`src/rtl/hamming_encode.sv`:
```
// hamming_encode: SEC Hamming encoder with error-injection hook and a 2-entry output FIFO
module hamming_encode #(
    parameter int data_width     = 16,
    parameter int encoding_width = 21
) (
    input  logic                      clk,
    input  logic                      rstb,
    input  logic [data_width-1:0]     data_in,
    input  logic                      valid_in,
    output logic                      ready_out,
    input  logic                      inject_en,
    input  logic [4:0]                inject_pos,
    output logic [encoding_width-1:0] encoded_data,
    output logic                      valid_out,
    input  logic                      ready_in,
    output logic [15:0]               word_count
);
    localparam int P = encoding_width - data_width;

    logic [encoding_width-1:0] mem [2];
    logic [encoding_width-1:0] code;
    logic [encoding_width-1:0] flip;
    logic                      wr_ptr;
    logic                      rd_ptr;
    logic [1:0]                occ;
    logic                      push;
    logic                      pop;

    // Data fills non-power-of-two positions LSB first; parity at 2^k covers positions with bit k set
    function automatic logic [encoding_width-1:0] encode(input logic [data_width-1:0] d);
        logic [encoding_width-1:0] c;
        int j;
        c = '0;
        j = 0;
        for (int i = 1; i <= encoding_width; i++)
            if ((i & (i - 1)) != 0) begin
                c[i-1] = d[j];
                j++;
            end
        for (int k = 0; k < P; k++)
            for (int i = 1; i <= encoding_width; i++)
                if (((i >> k) & 1) != 0 && (i & (i - 1)) != 0)
                    c[(1 << k) - 1] = c[(1 << k) - 1] ^ c[i-1];
        return c;
    endfunction

    // Codeword and injection mask for the word offered this cycle
    always_comb begin
        code = encode(data_in);
        flip = (inject_en && 32'(inject_pos) < encoding_width)
             ? {{(encoding_width-1){1'b0}}, 1'b1} << inject_pos : '0;
    end

    assign push         = valid_in && ready_out;
    assign pop          = valid_out && ready_in;
    assign valid_out    = occ != 2'd0;
    assign ready_out    = occ != 2'd2;
    assign encoded_data = mem[rd_ptr];

    // FIFO storage, pointers, occupancy and accepted-word counter
    always_ff @(posedge clk or posedge rstb) begin
        if (rstb) begin
            mem[0]     <= '0;
            mem[1]     <= '0;
            wr_ptr     <= 1'b0;
            rd_ptr     <= 1'b0;
            occ        <= 2'd0;
            word_count <= 16'd0;
        end else begin
            if (push) begin
                mem[wr_ptr] <= code ^ flip;
                wr_ptr      <= ~wr_ptr;
                word_count  <= word_count + 16'd1;
            end
            if (pop)
                rd_ptr <= ~rd_ptr;
            occ <= occ + 2'(push) - 2'(pop);
        end
    end
endmodule

```
`config.mk`:
```
export PLATFORM = asap7
export DESIGN_NAME = hamming_encode
export DESIGN_NICKNAME = d
export VERILOG_FILES = /design/src/rtl/hamming_encode.sv
export SDC_FILE = /design/constraint.sdc
export NUM_CORES = 1
export LEC_CHECK = 0
export BUFFER_PORTS_ARGS = -buffer_cell BUFx2_ASAP7_75t_R
export CAP_MARGIN = 20
export CORE_UTILIZATION = 53
export CORNER = WC
export CTS_CLUSTER_SIZE = 16
export DETAILED_ROUTE_END_ITERATION = 7
export GPL_ROUTABILITY_DRIVEN = 0
export PLACE_DENSITY = 0.82
export SKIP_CTS_REPAIR_TIMING = 1
export SLEW_MARGIN = 20
export SYNTH_ARGS = -nofsm -noshare
export SYNTH_HDL_FRONTEND = slang
export SYNTH_SLANG_ARGS = --single-unit
```
`constraint.sdc`:
```
# times in ps, capacitances in fF
create_clock -name clk -period 1300 [get_ports clk]
set_input_delay 195 -clock clk [delete_from_list [all_inputs] [get_ports clk]]
set_output_delay 195 -clock clk [all_outputs]
set_load 5 [all_outputs]
```
`asap7_excerpts/config.mk`:
```
# Some lines of asap7/config.mk
# The design's config.mk overrides what is set with ?=.
export DONT_USE_CELLS          = *x1p*_ASAP7* *xp*_ASAP7*
export DONT_USE_CELLS          += SDF* ICG*
export IO_PLACER_H             ?= M4
export IO_PLACER_V             ?= M5
export MIN_ROUTING_LAYER       ?= M2
export MIN_CLK_ROUTING_LAYER   ?= M4
export MAX_ROUTING_LAYER       ?= M7
```
`asap7_excerpts/tech.lef`:
```
# Some lines of asap7/lef/asap7_tech_1x_201209.lef
LAYER M2
  TYPE ROUTING ;
  DIRECTION HORIZONTAL ;
  WIDTH 0.018 ;
  PITCH 0.045 0.036 ;
END M2
LAYER M3
  TYPE ROUTING ;
  DIRECTION VERTICAL ;
  PITCH 0.036 ;
  WIDTH 0.018 ;
END M3
LAYER M4
  TYPE ROUTING ;
  DIRECTION HORIZONTAL ;
  PITCH 0.048 ;
  WIDTH 0.024 ;
END M4
LAYER M5
  TYPE ROUTING ;
  DIRECTION VERTICAL ;
  PITCH 0.048 ;
  WIDTH 0.024 ;
END M5
LAYER M6
  TYPE ROUTING ;
  DIRECTION HORIZONTAL ;
  PITCH 0.064 ;
  WIDTH 0.032 ;
END M6
LAYER M7
  TYPE ROUTING ;
  DIRECTION VERTICAL ;
  PITCH 0.064 ;
  WIDTH 0.032 ;
  TYPE ROUTING ;
  DIRECTION VERTICAL ;
END M7
# Some lines of asap7/lef/asap7sc7p5t_28_R_1x_220121a.lef
SITE asap7sc7p5t
  CLASS CORE ;
  SIZE 0.054 BY 0.270 ;
END asap7sc7p5t
```
`asap7_excerpts/setRC.tcl`:
```
# Some lines of asap7/setRC.tcl
# kohm/um and fF/um, for estimates until the routed wires are extracted.
set_layer_rc -layer M2 -resistance 4.62311E-02 -capacitance 1.84542E-01
set_layer_rc -layer M3 -resistance 3.63251E-02 -capacitance 1.53955E-01
set_layer_rc -layer M4 -resistance 2.03083E-02 -capacitance 1.89434E-01
set_layer_rc -layer M5 -resistance 1.93005E-02 -capacitance 1.71593E-01
set_layer_rc -layer M6 -resistance 1.18619E-02 -capacitance 1.76146E-01
set_layer_rc -layer M7 -resistance 1.25311E-02 -capacitance 1.47030E-01
set_wire_rc -signal -resistance 3.23151E-02 -capacitance 1.73323E-01
set_wire_rc -clock -resistance 5.13971E-02 -capacitance 1.44549E-01
```
`asap7_excerpts/cells.lib`:
```
/* An excerpt, not the whole library; the values are those that the flow read. It holds, for a
   selection of cell families, the type with the most total area after synthesis of run 1. It also
   covers part of the worst setup path after layout of run 1. Delay tables are given for some arcs
   of that path, cut to the rows and columns near its slews and loads. All files have the units and
   conditions of the first. Everything else is left out. */
/* asap7/lib/NLDM/asap7sc7p5t_INVBUF_RVT_SS_nldm_220122.lib.gz */
library (asap7sc7p5t_INVBUF_RVT_SS_nldm_211120) {
  delay_model : table_lookup;
  capacitive_load_unit (1,ff);
  leakage_power_unit : "1pW";
  time_unit : "1ps";
  voltage_unit : "1V";
  nom_temperature : 100;
  nom_voltage : 0.63;
  operating_conditions (PVT_0P63V_100C) {
    process : 1;
    temperature : 100;
    voltage : 0.63;
  }
  lu_table_template (delay_template_7x7_x1) {
    variable_1 : input_net_transition;
    variable_2 : total_output_net_capacitance;
  }
  cell (BUFx2_ASAP7_75t_R) {
    area : 0.0729;
    pin (Y) {
      direction : output;
      function : "A";
      timing () {
        related_pin : "A";
        timing_sense : positive_unate;
        timing_type : combinational;
        cell_rise (delay_template_7x7_x1) {
          index_1 ("10, 20, 40, 80, 160, 320");
          index_2 ("2.88, 5.76, 11.52, 23.04, 46.08");
          values ( \
            "31.6256, 41.1868, 59.9505, 96.839, 170.67", \
            "35.1704, 44.8399, 63.53, 100.531, 174.337", \
            "41.9959, 51.6744, 70.2806, 107.291, 181.112", \
            "52.3365, 62.1418, 80.8792, 117.768, 191.583", \
            "66.7068, 76.5867, 95.437, 132.318, 205.994", \
            "86.3696, 96.8407, 115.442, 152.355, 226.391" \
          );
        }
      }
    }
    pin (A) {
      direction : input;
      capacitance : 0.5065;
    }
  }
}
/* asap7/lib/NLDM/asap7sc7p5t_OA_RVT_SS_nldm_211120.lib.gz */
library (asap7sc7p5t_OA_RVT_SS_nldm_211120) {
  lu_table_template (delay_template_7x7_x1) {
    variable_1 : input_net_transition;
    variable_2 : total_output_net_capacitance;
  }
  cell (OA21x2_ASAP7_75t_R) {
    area : 0.10206;
    leakage_power () {
      value : 2495.68;
    }
    pin (Y) {
      direction : output;
      function : "(A1 * B) + (A2 * B)";
      timing () {
        related_pin : "A1";
        timing_sense : positive_unate;
        timing_type : combinational;
        cell_rise (delay_template_7x7_x1) {
          index_1 ("160, 320");
          index_2 ("1.44, 2.88");
          values ( \
            "66.5878, 72.7347", \
            "86.1749, 92.9303" \
          );
        }
      }
    }
    pin (A1) {
      direction : input;
      capacitance : 0.513005;
    }
    pin (A2) {
      direction : input;
      capacitance : 0.542924;
    }
    pin (B) {
      direction : input;
      capacitance : 0.531608;
    }
  }
}
/* asap7/lib/NLDM/asap7sc7p5t_SEQ_RVT_SS_nldm_220123.lib */
library (asap7sc7p5t_SEQ_RVT_SS_nldm_220123) {
  lu_table_template (delay_template_7x7) {
    variable_1 : input_net_transition;
    variable_2 : total_output_net_capacitance;
  }
  cell (DFFASRHQNx1_ASAP7_75t_R) {
    area : 0.37908;
    leakage_power () {
      value : 4004.39;
    }
    pin (QN) {
      direction : output;
      function : "IQN";
      timing () {
        related_pin : "CLK";
        timing_sense : non_unate;
        timing_type : rising_edge;
        cell_rise (delay_template_7x7) {
          index_1 ("20, 40, 80");
          index_2 ("5.76, 11.52, 23.04");
          values ( \
            "124.919, 163.711, 237.961", \
            "131.846, 170.7, 245.036", \
            "142.748, 181.592, 255.913" \
          );
        }
      }
    }
    pin (CLK) {
      direction : input;
      capacitance : 0.433982;
    }
    pin (D) {
      direction : input;
      capacitance : 0.527811;
    }
    pin (RESETN) {
      direction : input;
      capacitance : 0.704025;
    }
    pin (SETN) {
      direction : input;
      capacitance : 1.02641;
    }
    ff (IQN,IQNN) {
      clear : "!SETN";
      clocked_on : "CLK";
      next_state : "!D";
      preset : "!RESETN";
    }
  }
}
/* asap7/lib/NLDM/asap7sc7p5t_SIMPLE_RVT_SS_nldm_211120.lib.gz */
library (asap7sc7p5t_SIMPLE_RVT_SS_nldm_211120) {
  cell (NAND2x1_ASAP7_75t_R) {
    area : 0.08748;
    leakage_power () {
      value : 1019.9;
    }
    pin (Y) {
      direction : output;
      function : "(!A) + (!B)";
    }
    pin (A) {
      direction : input;
      capacitance : 0.924899;
    }
    pin (B) {
      direction : input;
      capacitance : 0.924444;
    }
  }
  cell (XNOR2x2_ASAP7_75t_R) {
    area : 0.16038;
    leakage_power () {
      value : 3279.96;
    }
    pin (Y) {
      direction : output;
      function : "(A * B) + (!A * !B)";
    }
    pin (A) {
      direction : input;
      capacitance : 0.902191;
    }
    pin (B) {
      direction : input;
      capacitance : 0.858791;
    }
  }
}
```
== Word level (Yosys, flattened, before mapping) ==
Index checks and enable logic that the tools add are counted.
W data, S select, Z words.

* $add $sub $neg: 3
* Multipliers: 0
* Div/mod/pow operators: 0
* Magnitude comparators: 4
* Equal/unequal tests: 1
* Shifts and indexed selects: 1
* Mux-type cells: 7
* Bitwise logic cells: 40
* Reduce and logical (&&, ||, !) cells: 5

{| class="wikitable"
|+ Operator list
! operator !! count
|-
| $mux W21 || 5
|-
| $bwmux W42 || 1
|-
| $xor A1 B1 Y1 || 35
|-
| $demux W21 S1 || 1
|-
| $shl A1 B5 Y21 const A || 1
|-
| $xor A21 B21 Y21 || 1
|-
| $add A16 B1 Y16 const B || 1
|-
| $lt A5 B5 Y1 const B || 1
|-
| $ge A2 B2 Y1 const B || 2
|-
| $logic_and A1 B1 Y1 || 4
|-
| $not A1 Y2 || 2
|-
| $add A2 B1 Y2 || 1
|-
| $lt A2 B1 Y1 const B || 1
|-
| $ne A2 B2 Y1 const B || 1
|-
| $not A1 Y1 || 2
|-
| $reduce_bool A2 Y1 || 1
|-
| $sub A2 B1 Y2 || 1
|}

* Register bits after elaboration: 62
* Latch bits: 0
* Memory bits (writable): 0
* Bits in read-only memories: 0
* Input port bits: 26
* Logic and storage cells: 67
* Memories: 0

== Depth between registers and ports, before layout ==
Gate-level depths: netlist of run 1.

* Depth after elaboration: 11
* Gate-level depth with buffers: 8
* Depth with buffers taken out: 5

== Worst setup path before layout of run 1 ==
OpenSTA, ideal clock, no wires.

* Kind: input to register
* Start point: in valid_in
* End point: reg mem[2] in the netlist's numbering
* Library setup time: 34.5 ps
* Arrival time: 465.2 ps
* Data required time: 1,265.5 ps
* Slack: 800.3 ps
* Stages on the path: 6
* Path buffers: 2
* Cells stage by stage: INVx1 > AO21x1 > BUFx2 > NOR2x1 > BUFx2 > OA21x2

* Cells in the longest elaborated chain, start to end: 1

{| class="wikitable"
|+ RTL lines
! element !! RTL line !! text
|-
| start, declared || 9 || <nowiki>input logic valid_in,</nowiki>
|-
| $logic_and A1 B1 Y1 || 54 || <nowiki>assign push = valid_in && ready_out;</nowiki>
|-
| end signal, assigned by index || 71 || <nowiki>mem[wr_ptr] <= code ^ flip;</nowiki>
|-
| end, declared || 20 || <nowiki>logic [encoding_width-1:0] mem [2];</nowiki>
|}

No other way between the ends.
A chain may end at the register's enable or synchronous reset.

== Final worst setup path of run 1 ==
* Start point: reg rd_ptr
* End point: out encoded_data[4]

* Cells in the longest elaborated chain, start to end: 4

{| class="wikitable"
|+ RTL lines
! element !! RTL line !! text
|-
| start, declared || 24 || <nowiki>logic rd_ptr;</nowiki>
|-
| start signal, assigned || 76 || <nowiki>rd_ptr <= ~rd_ptr;</nowiki>
|-
| $not A1 Y2 (not written as such) || 58 || <nowiki>assign encoded_data = mem[rd_ptr];</nowiki>
|-
| $mux W21 (not written as such) (3 in series) || 58 ||
|-
| end, declared || 13 || <nowiki>output logic [encoding_width-1:0] encoded_data,</nowiki>
|}

No other way between the ends. The select of a mux whose other input is x is not followed.

== Cells and area after synthesis of run 1, for the excerpt's cell types ==
{| class="wikitable"
|+ Instances and area
! library cell !! count !! area of all instances (µm²)
|-
| DFFASRHQNx1 || 62 || 23.503
|-
| XNOR2x2 || 45 || 7.217
|-
| NAND2x1 || 44 || 3.849
|-
| OA21x2 || 35 || 3.572
|-
| BUFx2 || 18 || 1.312
|-
| types not in the excerpt (21) || 189 || 17.627
|-
| all cells || 393 || 57.081
|}

== Worst setup path after layout of run 1, arc by arc ==
Loads are pin plus wire capacitance. Wire resistance can move a delay away from a plain table lookup.

* Kind: register to output
* Launch clock arrival: 94.0 ps

{| class="wikitable"
|+ Arcs
! library cell !! pins !! transitions !! input wire delay (ps) !! input slew (ps) !! load capacitance (fF) !! arc delay (ps)
|-
| DFFASRHQNx1 || CLK->QN || rise->rise || 0.0 || 49.4 || 14.82 || 193.9
|-
| BUFx2 || A->Y || rise->rise || 0.8 || 234.7 || 22.25 || 132.4
|-
| OA21x2 || A1->Y || rise->rise || 14.1 || 183.8 || 0.56 || 65.7
|-
| BUFx2 || A->Y || rise->rise || 0.0 || 19.4 || 5.20 || 42.4
|}

* Arrival time: 543.9 ps
* Data required time: 1,105.0 ps
* Slack: 561.1 ps

==> flow_summary.yaml, run 1 <==
timing:
  fmax_ghz: 1.35
  clock_skew_ps: 8.35
  setup_viol: 0
  finalSetupTns_ps: 0
  period_needed_ps: 739
  drv_slew: 0
  hold_viol_final: 0
  worst_slew_pin_slew_ps: 235
  slew_headroom: 0.267
  rsz0062_at_grt: "no"
  min_period_over_period: 0.568
  setup_slack_ps: 561
layout:
  layout_common_cells: "BUFx2, DFFASRHQNx1, TIEHIx1"
  layout.nets: 538
  layout_commonest_cell: "BUFx2"
  antennaDiodeCount: 0
  syn_to_final_growth_pct: 17.0
  fin_area_um2: 66.8
  drive_gt1_frac: 0.409
floorplanning:
  die_y_um: 12.4
  num_rows: 38
  coreArea_um2: 106
  die_w_um: 12.4
  dieArea_um2: 153
  io_pins: 65
  start_util: 0.539
global_routing:
  grt_max_degree: 34
  gr-total-overflow: 0
  grt.total_usage: 0.0850
  grt_pass1_wl_um: 1670
  first_global_vias: 3556
power_and_ir_drop:
  p_leak_nw: 571
  finalPower_uw: 254
  irDropWorstVdd_mv: 1.70
  power_density_mw_per_mm2: 3800
logic_synthesis:
  seq_area_frac_synth: 0.412
  synthArstFlopShare: 1.00
  synthTopCellsByArea: "DFFASRHQNx1, XNOR2x2, NAND2x1"
  syn_inst: 393
  synth.distinct_cells: 26
  yosys_register_bits: 62
  yosys.area.top_type: "DFFASRHQNx1"
  syn_area_um2: 57.1
  synth.top_cell.area_share: 0.412
  synth_ff_type: "DFFASRHQNx1"
  avgSynthCellArea_um2: 0.145
  ys_warn_count: 1
worst_setup_path:
  cp.required_ps: 1105
  setup.worst_path.class: "register to primary output"
  critPathSlowestCell: "DFFASRHQNx1"
  r2r_start: "occ[1]"
  path_cells: "BUFx2 -> OA21x2 -> BUFx2"
  cp_max_fo: 26
  cp_top_family: "flip-flops"
  rrSetupSlack_ps: 799
  end_kind: "primary output"
  rr_endpoint: "mem[13]"
  worstSetupStartpoint: "rd_ptr"
  crit_path_max_incr_delay_ps: 194
  r2r_cells: 6
  cpMostUsedCell: "BUFx2"
  cp_data_arrival_time_ps: 544
  cp-start-kind: "register"
  timing.critical_path.buf_inv: 2
place:
  port-buffer-count: 64
  post_dp_cell_area_um2: 65.4
  dp_slack_ps: 675
  place_hpwl_um: 773
hold_path:
  hp-start: "mem[27]"
  min_to: "mem[27]"
  hold_path_depth: 1
  hold_class: "register to register"
run:
  max_cap_viol_count: 0
route:
  first_pass_iters: 3
  avgViaCountPerCell: 6.35
  wirelength_um: 1010
  drc: 0
  ant_nets: 0
  first_iter_violations: 65
  wl_per_cell_um: 1.70
  vias: 3760
clocking:
  clockBufferDepth: 2
  cts_buffers: 9
  htreeDepth: 3
  clk_pin_slew_ps: 49
  cts_tree: "done"
  cts-root-buf: "BUFx2"
  clock-sinks: 62
  clock_latency_ps: 97
status:
  outcome: "finished clean"
[logic make-up (layout without fill, tap and decap cells)]
logic type                Yosys count  count (layout)  synth area share
and+or+nand+nor                   124             124             0.200
AOI/OAI and AO/OA                  77              77             0.156
buffers and inverters              70             132            0.0651
DFF                                62              62             0.412
xor gates and xnor gates           59              59             0.167
other                               1              62          0.000766
[how the worst max path moves through the flow]
stage	slack, ps	cells after the start	end
floorplan	800	6	mem[2]
global route	531	3	encoded_data[7]
detailed placement	675	3	encoded_data[1]
global placement	683	3	encoded_data[4]
CTS	559	3	encoded_data[1]
finish	561	3	encoded_data[4]
[sequential cells by signal, summed over array words and instances, names as in the netlist]
name	count
word_count	16
wr_ptr	1
rd_ptr	1
mem	42
occ	2
[report_power, final]
group | internal, mW | leakage (nW) | switching [mW]
Combinational | 0.0610 | 388 | 0.0727
Clock | 0.0113 | 22.0 | 0.0165
Sequential | 0.0743 | 162 | 0.0175
Total | 0.147 | 571 | 0.107
[through the flow]
stage          cells   util  hold WS, ps
6_report         592  0.631         83.0
3_5_place_dp     577  0.618         85.5
4_1_cts          592  0.631         84.1
2_1_floorplan    454      -         81.8
3_3_place_gp     577  0.618         84.1
5_1_grt          592  0.631         85.2
[Yosys cell counts (all sizes together), types with 4 or more instances]
cell type	count
DFFASRHQN	62
INV	49
XNOR2	48
NAND2	44
OA21	35
AND2	28
AOI21	25
BUF	21
OR3	14
XOR2	11
NOR2	9
OAI21	7
OR5	7
AND4	5
OR4	5
AND3	4
AO21	4
OA31	4
[layer usage]
metal | share of wire | global-route usage | wire length, um | up-vias
M3 | 0.49 | 0.166 | 495 | 225
M4 | 0.094 | 0.0258 | 95 | 45
M2 | 0.37 | 0.194 | 375 | 2056
M7 | 0 | 0 | 0 | -
M5 | 0.043 | 0.0329 | 43 | 0
M1 | - | - | - | 1434
M6 | 0 | 0 | 0 | 0
[final cells by class]
class | instances | area [um2]
tie | 62 | 2.71
inverter | 49 | 2.17
sequential | 62 | 23.5
clock buffer | 11 | 1.04
clock inverter | 4 | 0.365
timing repair buffer | 68 | 4.96
multi-input combinational | 260 | 29.8
tap | 76 | 2.22
fill | 572 | 39.0
(Power assumes the default switching activity.)
==> run 2: changes to the inputs <==
- clock period: 1300 -> 771 ps (I/O delays scaled with it)
==> run 2 against run 1 <==
Sequential power grew 64%. Combinational power is 71% higher. Cell count did not move. Worst setup slack worse by 320 ps. Clock power up 49%. Non-clock buffer count rose by 1. First-iteration DRC count up 72%. Worst hold slack worse by 26 ps. Clock skew down 0.44 ps. Die area is the same. Critical endpoint is now encoded_data[10]. Largest cell class unchanged.
==> flow_summary.yaml, run 2 (same netlist as run 1, synthesis figures left out) <==
status:
  outcome: "finished clean"
worst_setup_path:
  cp-start-kind: "register"
  rrSetupSlack_ps: 277
  rr_endpoint: "mem[10]"
  end_kind: "primary output"
  r2r_start: "occ[1]"
  cp_max_fo: 26
  cp_data_arrival_time_ps: 413
  cp.required_ps: 655
  worstSetupStartpoint: "rd_ptr"
  setup.worst_path.class: "register to primary output"
  r2r_cells: 6
layout:
  biggestRegsByFlops: "mem (42), word_count (16), occ (2)"
  largest_register_ffs: 42
  fin_area_um2: 66.6
  fin_util: 0.629
  layout_commonest_cell: "BUFx2"
  syn_to_final_growth_pct: 16.7
  top_register: "mem"
  layout_common_cells: "BUFx2, DFFASRHQNx1, TIEHIx1"
  layout.nets: 539
  fillers: 529
  drive_gt1_frac: 0.409
  antennaDiodeCount: 0
global_routing:
  first_global_vias: 3607
  grt.busiest_layer: "M2"
  grt_pass1_wl_um: 1670
  gr-usage-m4: 0.0318
  m2_usage: 0.187
  gr-total-overflow: 0
  grt.total_usage: 0.0853
  grt_util_m3: 0.169
  grt_max_degree: 43
clocking:
  clk_pin_slew_ps: 47
  clockBufferDepth: 2
  cts_tree: "done"
  htreeDepth: 3
  cts_buffers: 9
  clock-sinks: 62
  cts-root-buf: "BUFx2"
  clock_latency_ps: 93
floorplanning:
  die_y_um: 12.4
  num_rows: 38
  coreArea_um2: 106
  dieArea_um2: 153
  start_util: 0.539
  io_pins: 65
  die_w_um: 12.4
power_and_ir_drop:
  p_leak_nw: 567
  power_density_mw_per_mm2: 6340
  finalPower_uw: 422
  irDropWorstVdd_mv: 2.55
timing:
  worst_slew_pin_slew_ps: 200
  rsz0062_at_grt: "no"
  clock_skew_ps: 7.91
  min_period_over_period: 0.685
  setup_viol: 0
  slew_headroom: 0.376
  period_needed_ps: 528
  drv_slew: 0
  finalSetupTns_ps: 0
  hold_viol_final: 0
  fmax_ghz: 1.89
  setup_slack_ps: 243
place:
  post_dp_cell_area_um2: 65.4
  port-buffer-count: 64
  dp_slack_ps: 275
  place_hpwl_um: 780
route:
  drc: 0
  wl_per_cell_um: 1.70
  first_pass_iters: 3
  avgViaCountPerCell: 6.32
  first_iter_violations: 112
  vias: 3741
  ant_nets: 0
  wirelength_um: 1010
hold_path:
  hold_class: "input pin to async pin"
run:
  max_cap_viol_count: 0
## run 2: changes by cell type in the layout (fill, tap and decap cells not counted)
cell   before  now
INVx3       1    2
BUFx2      77   81
INVx5       1    0
BUFx8       1    0
INVx4       3    0
## run 2: layout make-up
cell class              count  area, um2  area share
clock buffers              13       1.08      0.0162
flip-flops and latches     62       23.5       0.353
inverters                  49       2.17      0.0326
clock inverters             1     0.0729     0.00109
tie cells                  62       2.71      0.0407
multi-input cells         260       29.8       0.448
well taps                  76       2.22      0.0333
repair buffers             69       5.03      0.0755
## run 2: routing by layer
metal / vias to the layer above / wire [um] / share of wire
M7: - / 0 / 0
M6: 0 / 0 / 0
M5: 0 / 42 / 0.042
M4: 48 / 90 / 0.089
M3: 194 / 505 / 0.50
M2: 2063 / 370 / 0.37
M1: 1436 / - / -
## run 2: power breakdown
part / internal, mW / switching (mW)
combinational: 0.103 / 0.126
sequential: 0.125 / 0.0258
clock: 0.0167 / 0.0246
total: 0.245 / 0.176
## run 2: worst max-delay path by stage
stage                     depth (start not counted)          endpoint
after global routing                              4   encoded_data[9]
after floorplan                                   7            mem[2]
after CTS                                         4  encoded_data[10]
after detailed placement                          7            mem[6]
after global placement                            7           mem[14]
final                                             4  encoded_data[10]
## run 2: through the flow
step,std cells,hold WS (ps)
2_1_floorplan,454,81.8
3_3_place_gp,578,84.8
3_5_place_dp,578,85.7
4_1_cts,592,60.8
5_1_grt,592,57.8
6_report,592,57.3
## run 2: worst max-delay path: stages (launching register included)
cell         delay, ps
DFFASRHQNx1        100
BUFx2               86
NAND2x1             43
OA21x2              38
BUFx2               43
==> run 3: changes to the inputs <==
- clock period: 771 -> 495 ps (I/O delays scaled with it)
==> run 3 against run 2 <==
First-iteration DRC count fell by 38%. Die area unchanged. Non-clock buffer count grew 4. Clock power increased by 87%. Sequential share of layout area decreased by 0.39 points. Combinational power rose by 59%. Final area rose by 1.1%. Power increased by 60%. Sequential power rose by 55%. Critical path depth unchanged.
==> flow_summary.yaml, run 3 (same netlist as run 1, synthesis figures left out) <==
status:
  outcome: "finished clean"
power_and_ir_drop:
  p_int_uw: 395
  p_leak_nw: 583
  switching_share: 0.413
  p_comb_frac: 0.538
  p_clk_frac: 0.115
  irDropWorstVdd_mv: 5.33
  seq_power_share: 0.347
  power_switching_uw: 278
  power_density_mw_per_mm2: 10000
worst_setup_path:
  r2r_cells: 5
  setup.worst_path.class: "register to primary output"
  cp-start-kind: "register"
  r2r_start: "word_count[1]"
  rrSetupSlack_ps: 48
  rr_endpoint: "word_count[9]"
  worstSetupStartpoint: "rd_ptr"
  endpoint: "encoded_data[18]"
  cp_max_fo: 30
  end_kind: "primary output"
  cp.required_ps: 421
  cp_data_arrival_time_ps: 391
clocking:
  htreeDepth: 3
  clockBufferDepth: 2
  cts_buffers: 9
  cts-root-buf: "BUFx2"
  clock_latency_ps: 91
  clock-sinks: 62
  cts_tree: "done"
  clk_pin_slew_ps: 51
timing:
  min_period_over_period: 0.940
  rsz0062_at_grt: "no"
  worst_slew_pin_slew_ps: 198
  fmax_ghz: 2.15
  slew_headroom: 0.382
  drv_slew: 0
  setup_viol: 0
  finalSetupTns_ps: 0
  period_needed_ps: 465
  hold_viol_final: 0
  clock_skew_ps: 7.21
run:
  max_cap_viol_count: 0
global_routing:
  grt.total_usage: 0.0843
  grt_util_m3: 0.159
  grt.busiest_layer: "M2"
  grt_pass1_wl_um: 1670
  gr-total-overflow: 0
  grt_max_degree: 44
  gr-usage-m4: 0.0295
  m2_usage: 0.203
  first_global_vias: 3513
floorplanning:
  die_y_um: 12.4
  start_util: 0.539
  dieArea_um2: 153
  num_rows: 38
  die_w_um: 12.4
  coreArea_um2: 106
  io_pins: 65
layout:
  fin_area_um2: 67.3
  fillers: 552
  drive_gt1_frac: 0.415
  antennaDiodeCount: 0
  syn_to_final_growth_pct: 18.0
  layout.nets: 543
  layout_common_cells: "BUFx2, DFFASRHQNx1, TIEHIx1"
  top_register: "mem"
  largest_register_ffs: 42
  biggestRegsByFlops: "mem (42), word_count (16), occ (2)"
  layout_commonest_cell: "BUFx2"
route:
  first_iter_violations: 69
  vias: 3805
  routed-wl-m3_um: 498
  avgViaCountPerCell: 6.37
  drt-m2-wl_um: 394
  ant_nets: 0
  first_pass_iters: 4
  drc: 0
  wl_per_cell_um: 1.73
  wirelength_um: 1040
  route.m4.wl_um: 108
hold_path:
  hold_class: "input pin to async pin"
place:
  port-buffer-count: 64
  place_hpwl_um: 804
  post_dp_cell_area_um2: 65.8
==> run 3: cell count changes in the layout (fill, tap and decap cells not counted), sizes merged <==
cell  previous run  this run
BUF             82        86
INV             50        51
==> run 3: final cells by class <==
type                       count  area (um2)  share of cell area
sequential                    62        23.5               0.349
clock inverter                 2       0.146             0.00216
tap                           76        2.22              0.0329
multi-input combinational    260        29.8               0.443
timing repair buffer          73        5.44              0.0808
inverter                      49        2.17              0.0323
clock buffer                  13        1.34              0.0199
tie                           62        2.71              0.0403
==> run 3: routing by layer <==
layer | part of all wire | up-vias
M4 | 0.10 | 43
M7 | 0 | -
M3 | 0.48 | 229
M5 | 0.032 | 0
M6 | 0 | 0
M2 | 0.38 | 2087
M1 | - | 1446
==> run 3: power groups by stage <==
stage	combinational, mW	sequential [mW]	clock [mW]
floorplan	0.299	0.233	0
detailed placement	0.364	0.237	0
global route	0.379	0.238	0.0819
CTS	0.365	0.234	0.0777
global placement	0.360	0.236	0
finish	0.363	0.234	0.0773
==> run 3: worst min path at each step <==
stage,end,slack (ps)
after floorplan,mem[23],82
after global placement,mem[29],85
after detailed placement,mem[39],86
after CTS,mem[2],22
after global routing,mem[19],14
final,mem[23],22
==> run 3: worst max-delay path, cell delays in order, from the launching register on <==
cell and delay [ps]:
DFFASRHQNx1 105, BUFx4f 65, NAND2x1 39, OA21x2 39, BUFx2 43
==> run 3: stage by stage <==
stage | hold slack (ps) | worst slack [ps] | util | instances | total power [mW]
after detailed placement | 85.6 | 57.8 | 0.622 | 582 | 0.601
final | 22.4 | 29.5 | 0.636 | 597 | 0.674
after floorplan | 81.8 | 56.5 | - | 454 | 0.531
after global placement | 84.7 | 62.4 | 0.622 | 582 | 0.596
after CTS | 22.4 | 21.1 | 0.636 | 597 | 0.677
after global routing | 13.5 | 10.0 | 0.636 | 597 | 0.698
